[config.mk]
export PLATFORM = ihp-sg13g2
export DESIGN_NAME = desp_sprite_fetch
export DESIGN_NICKNAME = d
export VERILOG_FILES = /design/src/rtl/desp_sprite_fetch.sv
export SDC_FILE = /design/constraint.sdc
export NUM_CORES = 1
export LEC_CHECK = 0
export ABC_CLOCK_PERIOD_IN_PS = 1650
export BUFFER_PORTS_ARGS = -buffer_cell sg13g2_buf_2
export CORE_MARGIN = 22
export CORE_UTILIZATION = 52
export DETAILED_ROUTE_END_ITERATION = 12
export GPL_TIMING_DRIVEN = 0
export PLACE_DENSITY = 0.89
export SLEW_MARGIN = 10
export SYNTH_ARGS = -nofsm -noshare
export SYNTH_HDL_FRONTEND = slang
export SYNTH_SLANG_ARGS = --single-unit
export TNS_END_PERCENT = 20
[constraint.sdc]
create_clock -name clock -period 1.65 [get_ports clock]
set_input_delay 0.33 -clock clock [delete_from_list [all_inputs] [get_ports clock]]
set_output_delay 0.33 -clock clock [all_outputs]
set_load 0.03 [all_outputs]
[src/rtl/desp_sprite_fetch.sv]
// desp_sprite_fetch: per-pixel fetch stage for the nine 64x64 4-bit fighter
// sprite ROMs. Tests the beam against the fighter box, forms the shared ROM
// address (optionally mirrored), picks the active pose's ROM nibble, and
// latches the pose once per frame with attack-hold and dead-sticky rules.
//
// Ports:
//   clock, reset_n         pixel clock, async active-low reset
//   frame_start            one-cycle pulse at start of vertical blank
//   draw_x, draw_y         beam position
//   pos_x, pos_y           sprite top-left
//   pose_req, facing_left  requested pose, horizontal mirror
//   rom_addr               registered address to all ROMs
//   rom_q                  packed ROM outputs, pose p at [4p+3:4p]
//   pix_idx, pix_valid     palette index and opaque flag, 3-cycle latency
//   pose_active            pose latched for the current frame
module desp_sprite_fetch #(
  parameter int unsigned SPR_W       = 64,
  parameter int unsigned SPR_H       = 64,
  parameter int unsigned HOLD_FRAMES = 12
) (
  input  logic        clock,
  input  logic        reset_n,
  input  logic        frame_start,
  input  logic [9:0]  draw_x,
  input  logic [9:0]  draw_y,
  input  logic [9:0]  pos_x,
  input  logic [9:0]  pos_y,
  input  logic [3:0]  pose_req,
  input  logic        facing_left,
  output logic [11:0] rom_addr,
  input  logic [35:0] rom_q,
  output logic [3:0]  pix_idx,
  output logic        pix_valid,
  output logic [3:0]  pose_active
);

  localparam int unsigned HW     = $clog2(HOLD_FRAMES);
  localparam logic [10:0] W11    = 11'(SPR_W);
  localparam logic [10:0] H11    = 11'(SPR_H);
  localparam logic [3:0]  P_DEAD = 4'd8;

  typedef enum logic [1:0] {ST_LATCH, ST_HOLD, ST_DEAD} state_t;

  state_t         state_q, state_d;
  logic [HW-1:0]  hold_cnt_q, hold_cnt_d;
  logic [3:0]     pose_q, pose_d;

  logic [11:0]    rom_addr_q, rom_addr_d;
  logic           in1_q, in1_d;
  logic [3:0]     tag1_q;
  logic           in2_q;
  logic [3:0]     tag2_q;
  logic [3:0]     pix_idx_q, pix_idx_d;
  logic           pix_valid_q, pix_valid_d;

  logic [10:0]    bx, by, px, py;
  logic [9:0]     dx, dy;
  logic [5:0]     col;

  // Stage 1: hit test in 11 bits so boxes past the right/bottom edge clip
  always_comb begin
    bx = {1'b0, draw_x};
    by = {1'b0, draw_y};
    px = {1'b0, pos_x};
    py = {1'b0, pos_y};
    dx = draw_x - pos_x;
    dy = draw_y - pos_y;
    in1_d = (bx >= px) && (bx < px + W11) && (by >= py) && (by < py + H11);
    col = facing_left ? ~dx[5:0] : dx[5:0];
    rom_addr_d = in1_d ? {dy[5:0], col} : '0;
  end

  // Stage 3: select the nibble of the pose tagged with this pixel
  always_comb begin
    pix_idx_d = '0;
    if (in2_q) begin
      for (int unsigned p = 0; p < 9; p++) begin
        if (tag2_q == 4'(p)) pix_idx_d = rom_q[4*p +: 4];
      end
    end
    pix_valid_d = in2_q && (pix_idx_d != '0);
  end

  // Pose latch: a dead request overrides an attack hold
  always_comb begin
    state_d    = state_q;
    hold_cnt_d = hold_cnt_q;
    pose_d     = pose_q;
    if (frame_start) begin
      if (state_q != ST_DEAD && pose_req == P_DEAD) begin
        state_d    = ST_DEAD;
        pose_d     = P_DEAD;
        hold_cnt_d = '0;
      end else begin
        case (state_q)
          ST_HOLD: begin
            hold_cnt_d = hold_cnt_q - HW'(1);
            if (hold_cnt_q == HW'(1)) state_d = ST_LATCH;
          end
          ST_LATCH: begin
            if (pose_req < P_DEAD) begin
              pose_d = pose_req;
              if (pose_req >= 4'd5) begin
                hold_cnt_d = HW'(HOLD_FRAMES - 1);
                state_d    = ST_HOLD;
              end
            end
          end
          default: ;
        endcase
      end
    end
  end

  always_ff @(posedge clock or negedge reset_n) begin
    if (!reset_n) begin
      state_q     <= ST_LATCH;
      hold_cnt_q  <= '0;
      pose_q      <= '0;
      rom_addr_q  <= '0;
      in1_q       <= 1'b0;
      tag1_q      <= '0;
      in2_q       <= 1'b0;
      tag2_q      <= '0;
      pix_idx_q   <= '0;
      pix_valid_q <= 1'b0;
    end else begin
      state_q     <= state_d;
      hold_cnt_q  <= hold_cnt_d;
      pose_q      <= pose_d;
      rom_addr_q  <= rom_addr_d;
      in1_q       <= in1_d;
      // tag takes the pose before any same-edge frame_start update, so
      // pixels already in flight keep the colour of the pose they started with
      tag1_q      <= pose_q;
      in2_q       <= in1_q;
      tag2_q      <= tag1_q;
      pix_idx_q   <= pix_idx_d;
      pix_valid_q <= pix_valid_d;
    end
  end

  assign rom_addr    = rom_addr_q;
  assign pix_idx     = pix_idx_q;
  assign pix_valid   = pix_valid_q;
  assign pose_active = pose_q;

endmodule

==> impl_metrics.py, run 1 <==
metrics = {
    "job": {
        "maxCapViolations": 0,
    },
    "place": {
        "placed_cell_area_sq_um": 5720,
        "io_buffers": 101,
        "dp_hpwl_um": 9370,
        "routabilityCongestion": 0.626,
    },
    "logic_synthesis": {
        "avgSynthCellArea_sq_um": 14.8,
        "ys_types": 31,
        "syn_nets": 402,
        "synth_area_leaders": "dfrbpq_1, xnor2_1, o21ai_1",
        "ys_ff_latch": 37,
        "yosys_warnings": 1,
        "synth_top_area_frac": 0.385,
        "synth_common_cells": "dfrbpq_1, o21ai_1, inv_1, xnor2_1, a21oi_1",
        "ys.flop_type": "dfrbpq_1",
        "yosysTopAreaCell": "dfrbpq_1",
        "netlist_instances": 318,
        "syn_area_sq_um": 4700,
        "ys_seq_area_frac": 0.385,
        "synth_most_common_cell": "dfrbpq_1",
    },
    "cts": {
        "clock_latency_ns": 0.23,
        "htreeDepth": 3,
        "clockBufferDepth": 2,
        "hold_buffers": 0,
        "clk_pin_slew_ns": 0.04,
        "cts_tree": "done",
        "root_buffer": "buf_4",
        "cts.sinks": 37,
        "cts_buffers": 9,
    },
    "outcome": {
        "outcome": "completed",
    },
    "route": {
        "drt-initial-drc-count": 128,
        "drc_errors": 0,
        "dr.pass1.iters": 4,
        "num_vias": 2697,
        "wl_um": 11200,
        "wl_per_cell_um": 24.9,
        "vias_per_cell": 5.98,
        "ant_nets": 0,
    },
    "critical_path": {
        "slowest_delay_ns": 0.14,
        "path_cells": "buf_2 -> buf_1 -> buf_2 -> a21oi_1 -> o21ai_1 -> nand4_1 -> a221oi_1 -> nand3b_1 -> o21ai_1 -> buf_2 -> buf_8 -> buf_2 -> nor3_1",
        "r2r_start": "tag2_q[2]$_DFF_PN0_",
        "r2r_end": "pix_valid$_DFF_PN0_",
        "cp_common_cell": "buf_2",
        "cp-start-kind": "primary input",
        "r2r_slack_ns": 0.21,
        "required_ns": 1.74,
        "end_kind": "register",
        "crit_fanout": 8,
        "critPathKind": "in -> reg",
        "reg2regPathDepth": 8,
        "crit_slowest_cell": "buf_2",
        "arrival_ns": 1.64,
    },
    "sta": {
        "clock_skew_ns": 0.00473,
        "setup_violations": 0,
        "drv_fanout": 0,
        "hold_viol": 0,
        "report.final.slew_viol_count": 0,
        "min_period_ns": 1.55,
        "rsz0062_at_grt": "false",
        "worst_pin_slew_ns": 0.469,
        "fmax_ghz": 0.646,
        "slew_headroom": 0.813,
        "post-route-period-util": 0.939,
    },
    "global_route": {
        "grt_first_pass_wirelength_um": 17000,
        "grt_max_degree": 9,
        "antenna_found_initial": 0,
        "gr-total-overflow": 0,
        "grt_util_all_layers": 0.0785,
        "grt_pass1_vias": 2591,
    },
    "min_path": {
        "hold_class": "reg -> reg",
        "hold_end": "tag2_q[2]$_DFF_PN0_",
        "hold_path.startpoint": "tag1_q[2]$_DFF_PN0_",
        "hold_depth": 0,
    },
    "finish": {
        "drive_gt1_frac": 0.266,
        "nets": 534,
        "final_cell_area_sq_um": 5930,
        "area_delta_synth_final_pct": 26.1,
        "num_antenna_cells": 0,
    },
    "die": {
        "num_io_pins": 105,
        "taps": 0,
        "floorplan.initialDensity": 0.548,
        "core_sq_um": 8580,
        "num_rows": 24,
        "die_y_um": 139,
        "die_w_um": 139,
        "dieArea_sq_um": 19300,
    },
    "power_and_ir_drop": {
        "power_mw": 2.96,
        "p_per_area_nw_per_um2": 500,
        "p_leak_nw": 196,
        "ir_drop_uv": 2820,
    },
}
cell usage in the layout, fill, tap and decap left out:
cell type,synthesis,routed
a21o_1,5,5
a21oi_1,21,21
a221oi_1,7,7
a22oi_1,14,14
and2_1,5,5
and3_1,1,1
buf_1,9,25
buf_2,1,106
buf_4,0,9
buf_8,1,1
dfrbpq_1,37,37
inv_1,22,25
mux2_1,7,7
mux4_1,4,4
nand2_1,20,20
nand2b_1,17,17
nand2b_2,1,1
nand3_1,5,5
nand3b_1,3,3
nand4_1,7,7
nor2_1,19,19
nor2b_1,16,16
nor3_1,16,16
nor3_2,1,1
nor4_1,5,4
nor4_2,0,1
o21ai_1,34,34
or2_1,5,5
or2_2,1,1
or3_1,2,2
or4_1,2,2
xnor2_1,22,22
xor2_1,8,8
critical path: cells and delay by family:
| kind | cells | cell delay [ns] |
|---|---|---|
| buffers and inverters | 6 | 0.59 |
| and+or+nand+nor | 3 | 0.36 |
| AOI/OAI and AO/OA | 4 | 0.36 |
worst max path at each step:
stage | start | endpoint | slack, ns
after floorplan | draw_x[0] | rom_addr[10]$_DFF_PN0_ | 0.09
after global placement | draw_x[0] | rom_addr[6]$_DFF_PN0_ | -0.19
after detailed placement | draw_x[0] | rom_addr[8]$_DFF_PN0_ | -0.40
after CTS | draw_x[0] | rom_addr[6]$_DFF_PN0_ | 0.004
after global routing | pos_y[6] | rom_addr[6]$_DFF_PN0_ | 0.0007
final | pos_y[6] | rom_addr[5]$_DFF_PN0_ | 0.10
cells by family after synthesis:
group,Yosys count,synth area share
multiplexers,11,0.0594
buffers and inverters,33,0.0463
AND/OR/NAND/NOR,126,0.243
flip-flops,37,0.385
XOR/XNOR,30,0.0926
AO/OA/AOI/OAI,81,0.174
sequential cells by signal, indices dropped and copies added (netlist names):
| register | cells |
|---|---|
| tag1_q | 4 |
| rom_addr | 12 |
| hold_cnt_q | 4 |
| state_q | 2 |
| pix_valid | 1 |
| pix_idx | 4 |
| tag2_q | 4 |
| pose_active | 4 |
| in2_q | 1 |
| in1_q | 1 |
stage by stage:
step	setup TNS [ns]	instances	hold slack [ns]	worst slack, ns	util
2_1_floorplan	0	318	0.184	0.0941	-
3_3_place_gp	-1.94	419	0.185	-0.187	0.655
3_5_place_dp	-3.69	433	0.184	-0.402	0.667
4_1_cts	0	448	0.193	0.00364	0.687
5_1_grt	0	451	0.196	0.000700	0.691
6_report	0	451	0.194	0.101	0.691
power breakdown:
part | internal, mW | switching, mW
Combinational | 0.462 | 0.502
Sequential | 1.49 | 0.0969
Clock | 0.205 | 0.205
repair_timing:
action,in CTS,in global routing
pin swaps,2,3
setup buffers,3,3
setup endpoints to repair,8,9
gates resized for setup,1,3
metal layers:
| layer | GRT usage | vias up | routed length (um) |
|---|---|---|---|
| Metal1 | - | 1413 | - |
| Metal2 | 0.192 | 1196 | 5550 |
| Metal3 | 0.129 | 88 | 5250 |
| Metal4 | 0 | 0 | 424 |
| Metal5 | 0 | - | 0 |
final cells by class:
| class | instances | area, sq um |
|---|---|---|
| timing repair buffer | 121 | 1070 |
| clock buffer | 9 | 131 |
| multi-input combinational | 248 | 2680 |
| buffer | 11 | 98.0 |
| fill | 454 | 2650 |
| inverter | 22 | 120 |
| clock inverter | 3 | 16.3 |
| sequential | 37 | 1810 |
Power figures use the tool's default switching activity.
==> run 2: changes to the inputs <==
--- a/config.mk
+++ b/config.mk
@@ -7,11 +7,14 @@
 export LEC_CHECK = 0
 export ABC_CLOCK_PERIOD_IN_PS = 1650
 export BUFFER_PORTS_ARGS = -buffer_cell sg13g2_buf_2
+export CELL_PAD_IN_SITES_DETAIL_PLACEMENT = 1
+export CELL_PAD_IN_SITES_GLOBAL_PLACEMENT = 1
 export CORE_MARGIN = 22
-export CORE_UTILIZATION = 52
+export CORE_UTILIZATION = 39
 export DETAILED_ROUTE_END_ITERATION = 12
 export GPL_TIMING_DRIVEN = 0
-export PLACE_DENSITY = 0.89
+export PLACE_DENSITY = 0.88
+export RECOVER_POWER = 25
 export SLEW_MARGIN = 10
 export SYNTH_ARGS = -nofsm -noshare
 export SYNTH_HDL_FRONTEND = slang
==> run 2 against run 1 <==
Compared with the run above:
- first-iteration DRC count increased by 7.0%
- core utilization decreased by 18 points
- clock power decreased by 1%
- sequential power about the same
- wire length increased by 12%
- design area increased by 0.76%
- via count increased by 1.6%
- setup slack improved by 0.016 ns
- clock skew about the same
- highest routed layer unchanged
==> impl_metrics.py, run 2 (synthesis results as in run 1) <==
metrics = {
    "outcome": {
        "outcome": "completed",
    },
    "die": {
        "num_io_pins": 105,
        "die_y_um": 154,
        "die_w_um": 154,
        "dieArea_sq_um": 23700,
        "taps": 0,
        "core_sq_um": 11600,
        "num_rows": 28,
        "floorplan.initialDensity": 0.406,
    },
    "critical_path": {
        "critPathKind": "in -> reg",
        "r2r_start": "tag2_q[2]$_DFF_PN0_",
        "end_kind": "register",
        "startpoint": "draw_x[0]",
        "required_ns": 1.75,
        "crit_fanout": 8,
        "cp-start-kind": "primary input",
        "arrival_ns": 1.63,
    },
    "global_route": {
        "grt_first_pass_wirelength_um": 19300,
        "gr-total-overflow": 0,
        "grt_util_all_layers": 0.0723,
        "antenna_found_initial": 0,
        "grt_pass1_vias": 2854,
        "grt_max_degree": 9,
    },
    "cts": {
        "cts.sinks": 37,
        "cts_buffers": 9,
        "clock_latency_ns": 0.23,
        "clk_pin_slew_ns": 0.04,
        "hold_buffers": 0,
        "htreeDepth": 3,
        "cts_tree": "done",
        "clockBufferDepth": 2,
        "root_buffer": "buf_4",
    },
    "route": {
        "drt-initial-drc-count": 137,
        "num_vias": 2739,
        "wl_um": 12600,
        "wl_per_cell_um": 27.7,
        "vias_per_cell": 6.03,
        "ant_nets": 0,
        "drc_errors": 0,
        "dr.pass1.iters": 4,
    },
    "finish": {
        "nets": 537,
        "final_core_util": 0.516,
        "final_cell_area_sq_um": 5970,
        "final_cell_mix": "buf_2, dfrbpq_1, o21ai_1, buf_1, inv_1",
        "drive_gt1_frac": 0.269,
        "num_antenna_cells": 0,
        "largest_register_ff_count": 12,
        "final_common_cell": "buf_2",
        "area_delta_synth_final_pct": 27.0,
    },
    "sta": {
        "min_period_ns": 1.53,
        "clock_skew_ns": 0.00467,
        "drv_fanout": 0,
        "hold_viol": 0,
        "fmax_ghz": 0.652,
        "fin_tns_setup_ns": 0,
        "rsz0062_at_grt": "false",
        "slew_headroom": 0.804,
        "setup_ws_ns": 0.117,
        "post-route-period-util": 0.929,
        "report.final.slew_viol_count": 0,
        "worst_pin_slew_ns": 0.493,
        "setup_violations": 0,
    },
    "power_and_ir_drop": {
        "p_leak_nw": 335,
        "ir_drop_uv": 5780,
        "p_per_area_nw_per_um2": 501,
    },
    "place": {
        "io_buffers": 101,
        "place_ws_ns": -0.483,
        "placed_cell_area_sq_um": 5720,
        "routabilityCongestion": 0.585,
        "dp_hpwl_um": 10500,
    },
    "job": {
        "maxCapViolations": 0,
    },
    "min_path": {
        "hold_class": "reg -> reg",
        "hold_path.startpoint": "tag1_q[2]$_DFF_PN0_",
    },
}
==> run 2: final timing paths <==
check | endpoint | slack, ns | cells past startpoint
setup reg to reg | pix_valid$_DFF_PN0_ | 0.18 | 8
hold reg to reg | tag2_q[2]$_DFF_PN0_ | 0.19 | 0
min in group asynchronous | pix_idx[3]$_DFF_PN0_ | 0.46 | 2
hold / removal | tag2_q[2]$_DFF_PN0_ | 0.19 | 0
setup / recovery | rom_addr[10]$_DFF_PN0_ | 0.12 | 11
max in group asynchronous | hold_cnt_q[2]$_DFFE_PN0P_ | 0.81 | 3
==> run 2: what timing repair did <==
action,in CTS,in global routing
setup endpoints to repair,8,8
pin swaps,3,6
resized for setup,2,6
setup buffers,5,4
==> run 2: layout make-up <==
| cell class | instances | area, sq um |
|---|---|---|
| buffer | 11 | 98.0 |
| clock buffer | 9 | 131 |
| clock inverter | 3 | 16.3 |
| fill | 851 | 5610 |
| inverter | 22 | 120 |
| multi-input combinational | 248 | 2700 |
| sequential | 37 | 1810 |
| timing repair buffer | 124 | 1100 |
==> run 2: metal layers <==
layer / up-vias / wire (um) / global-route usage
Metal5: - / 0 / 0
Metal4: 0 / 160 / 0
Metal3: 41 / 5640 / 0.111
Metal2: 1274 / 6770 / 0.188
Metal1: 1424 / - / -
==> run 2: worst max-delay path, stage by stage <==
cell and delay, ns:
buf_2 0.07, nand2b_2 0.14, a221oi_1 0.20, nor3_2 0.09, or2_2 0.15, a22oi_1 0.09, nand4_1 0.11, buf_2 0.12
buf_2 0.09, buf_2 0.13, nor3_1 0.12
==> run 2: stage by stage <==
| step | std cells | power [mW] | hold slack (ns) |
|---|---|---|---|
| global placement | 419 | 2.51 | 0.184 |
| finish | 454 | 2.99 | 0.194 |
| global route | 454 | 3.15 | 0.197 |
| floorplan | 318 | 2.24 | 0.184 |
| CTS | 450 | 3.00 | 0.194 |
| detailed placement | 433 | 2.58 | 0.186 |
==> run 2: power by group <==
part	switching, mW	total, mW	internal, mW
sequential	0.101	1.59	1.49
combinational	0.528	0.994	0.465
clock	0.200	0.405	0.205
==> run 3: changes to the inputs <==
--- a/config.mk
+++ b/config.mk
@@ -5,15 +5,16 @@
 export SDC_FILE = /design/constraint.sdc
 export NUM_CORES = 1
 export LEC_CHECK = 0
-export ABC_CLOCK_PERIOD_IN_PS = 1650
+export ABC_AREA = 1
 export BUFFER_PORTS_ARGS = -buffer_cell sg13g2_buf_2
 export CELL_PAD_IN_SITES_DETAIL_PLACEMENT = 1
 export CELL_PAD_IN_SITES_GLOBAL_PLACEMENT = 1
+export CORE_ASPECT_RATIO = 1.25
 export CORE_MARGIN = 22
-export CORE_UTILIZATION = 39
+export CORE_UTILIZATION = 38
 export DETAILED_ROUTE_END_ITERATION = 12
 export GPL_TIMING_DRIVEN = 0
-export PLACE_DENSITY = 0.88
+export PLACE_DENSITY = 0.89
 export RECOVER_POWER = 25
 export SLEW_MARGIN = 10
 export SYNTH_ARGS = -nofsm -noshare
==> run 3 against run 2 <==
Compared with the run above:
- synthesized cell count down 1.9%
- setup slack improved by 0.017 ns
- wire length down 12%
- sequential power shrank 21%
- total power is 32% lower
- via count shrank 13%
- die area fell by 3.2%
- design area decreased by 7.7%
- register-to-register slack about the same
- final cell count shrank 3.7%
- maximum frequency rose by 1.1%
- largest cell class unchanged
==> impl_metrics.py, run 3 <==
metrics = {
    "outcome": {
        "outcome": "completed",
    },
    "global_route": {
        "grt_util_all_layers": 0.0667,
        "antenna_found_initial": 0,
        "grt_pass1_vias": 2365,
        "gr-total-overflow": 0,
        "grt_first_pass_wirelength_um": 16600,
        "grt_max_degree": 9,
    },
    "finish": {
        "num_antenna_cells": 0,
        "fillCellCount": 830,
        "final_common_cell": "buf_2",
        "area_delta_synth_final_pct": 26.5,
        "final_cell_area_sq_um": 5520,
        "nets": 520,
        "drive_gt1_frac": 0.320,
        "final_cell_mix": "buf_2, inv_1, nand2_1, dfrbpq_1, nor2_1",
        "largest_register_ff_count": 12,
    },
    "power_and_ir_drop": {
        "p_int_mw": 1.65,
        "switchingPower_mw": 0.398,
        "p_leak_nw": 339,
        "p_per_area_nw_per_um2": 371,
        "sw_frac_of_total": 0.195,
        "p_clk_frac": 0.201,
        "ir_drop_uv": 1750,
        "combPwrFrac": 0.184,
        "seq_power_share": 0.615,
    },
    "route": {
        "routedLengthmetal2_um": 5970,
        "metal3WireLength_um": 4810,
        "wl_um": 11100,
        "dr.pass1.iters": 4,
        "vias_per_cell": 5.43,
        "ant_nets": 0,
        "drt-initial-drc-count": 90,
        "wl_metal4_um": 319,
        "wl_per_cell_um": 25.4,
        "num_vias": 2375,
        "drc_errors": 0,
    },
    "min_path": {
        "hold_class": "reg -> reg",
    },
    "logic_synthesis": {
        "ys_seq_area_frac": 0.416,
        "syn_nets": 396,
        "synth_common_cells": "inv_1, nand2_1, dfrbpq_1",
        "ys_ff_latch": 37,
        "synth_area_leaders": "dfrbpq_1, xnor2_1, nand2_1",
        "synth_top_area_frac": 0.416,
        "avgSynthCellArea_sq_um": 14.0,
        "yosysTopAreaCell": "dfrbpq_1",
        "yosys_warnings": 1,
        "ys.flop_type": "dfrbpq_1",
        "synth_most_common_cell": "inv_1",
        "syn_area_sq_um": 4360,
        "netlist_instances": 312,
        "ys_types": 26,
    },
    "sta": {
        "setup_violations": 0,
        "worst_pin_slew_ns": 0.351,
        "clock_skew_ns": 0.00368,
        "setup_ws_ns": 0.134,
        "hold_viol": 0,
        "drv_fanout": 0,
        "slew_headroom": 0.860,
        "min_period_ns": 1.52,
        "report.final.slew_viol_count": 0,
        "rsz0062_at_grt": "true",
        "whs_ns": 0.191,
        "fmax_ghz": 0.659,
        "post-route-period-util": 0.919,
    },
    "critical_path": {
        "crit_fanout": 8,
        "critPathKind": "in -> reg",
        "arrival_ns": 1.62,
        "required_ns": 1.75,
        "cp-start-kind": "primary input",
        "end_kind": "register",
    },
    "die": {
        "dieArea_sq_um": 22900,
        "core_sq_um": 11200,
        "die_y_um": 164,
        "num_io_pins": 105,
        "taps": 0,
        "floorplan.initialDensity": 0.390,
        "die_w_um": 140,
        "num_rows": 31,
    },
    "place": {
        "placed_cell_area_sq_um": 5350,
        "routabilityCongestion": 0.625,
        "dp_hpwl_um": 9640,
        "place_ws_ns": -0.270,
        "io_buffers": 103,
    },
    "cts": {
        "cts.sinks": 37,
        "cts_tree": "done",
        "root_buffer": "buf_4",
        "htreeDepth": 3,
        "clockBufferDepth": 2,
        "cts_buffers": 9,
        "hold_buffers": 0,
        "clock_latency_ns": 0.22,
        "clk_pin_slew_ns": 0.04,
    },
    "job": {
        "maxCapViolations": 0,
    },
}
==> run 3: cell count changes after synthesis, moves of 9 or more <==
cell     change
o21ai_1     -20
nand2_1     +21
a22oi_1      -9
nor2_1      +11
nand2_2     +10
inv_1       +22
nor2b_2      +9
==> run 3: layer usage <==
layer | vias to the layer above | global-route usage | part of all wire
Metal2 | 1057 | 0.177 | 0.54
Metal4 | 0 | 0.00209 | 0.029
Metal1 | 1283 | - | -
Metal5 | - | 0 | 0
Metal3 | 35 | 0.0979 | 0.43
==> run 3: final cells by class <==
cell class | count | area, sq um | share of cell area
Multi-Input combinational cell | 225 | 2260 | 0.409
Sequential cell | 37 | 1810 | 0.329
Timing Repair Buffer | 113 | 1010 | 0.183
Buffer | 2 | 21.8 | 0.00395
Clock buffer | 9 | 131 | 0.0237
Inverter | 48 | 269 | 0.0487
Clock inverter | 3 | 16.3 | 0.00296
==> run 3: final timing paths <==
path / from / to / slack (ns) / cells after the start
min reg2reg: in1_q$_DFF_PN0_ / in2_q$_DFF_PN0_ / 0.19 / 0
min: in1_q$_DFF_PN0_ / in2_q$_DFF_PN0_ / 0.19 / 0
min in group asynchronous: reset_n / pix_valid$_DFF_PN0_ / 0.46 / 2
max reg2reg: state_q[1]$_DFFE_PN0P_ / hold_cnt_q[0]$_DFFE_PN0P_ / 0.17 / 8
max: pos_x[1] / rom_addr[10]$_DFF_PN0_ / 0.13 / 18
max in group asynchronous: reset_n / tag1_q[1]$_DFF_PN0_ / 0.72 / 4
==> run 3: cell families (layout without fill, tap and decap cells) <==
| kind of cell | Yosys count | after routing | share of synthesized area |
|---|---|---|---|
| AND/OR/NAND/NOR | 148 | 148 | 0.296 |
| XOR/XNOR | 30 | 30 | 0.0999 |
| buffers and inverters | 50 | 175 | 0.0666 |
| multiplexers | 4 | 4 | 0.0166 |
| AO/OA/AOI/OAI | 43 | 43 | 0.105 |
| flip-flops | 37 | 37 | 0.416 |
==> run 3: metrics by stage <==
step | util | instances | setup TNS (ns) | total power, mW
detailed placement | 0.478 | 422 | -2.12 | 1.65
finish | 0.493 | 437 | 0 | 2.05
CTS | 0.491 | 434 | 0 | 2.07
global route | 0.493 | 437 | -0.00996 | 2.14
floorplan | - | 312 | 0 | 1.50
global placement | 0.473 | 415 | -0.250 | 1.63
==> run 3: worst max-delay path, cell delays in order <==
cell,delay (ns)
buf_2,0.07
inv_2,0.04
nor2_2,0.03
o21ai_1,0.11
nand2_1,0.08
nand2_2,0.05
nand2_2,0.05
nand2_2,0.05
nand2_2,0.05
nand3_1,0.04
nand2_1,0.05
nand2_1,0.06
nand2_1,0.06
a21oi_1,0.08
nand3_1,0.14
buf_4,0.12
buf_2,0.14
nor2b_2,0.06
==> run 3: power groups by stage <==
stage | clock network [mW] | registers, mW | logic (mW)
after floorplan | 0 | 1.29 | 0.207
after global placement | 0 | 1.27 | 0.360
after detailed placement | 0 | 1.27 | 0.377
after CTS | 0.432 | 1.26 | 0.379
after global routing | 0.467 | 1.26 | 0.412
final | 0.411 | 1.26 | 0.377
==> run 3: timing repair <==
| action | 4_1_cts | 5_1_grt |
|---|---|---|
| pin swaps | 0 | 2 |
| resized for setup | 1 | 0 |
| setup buffers | 0 | 3 |
| endpoints found under the setup margin | 8 | 9 |
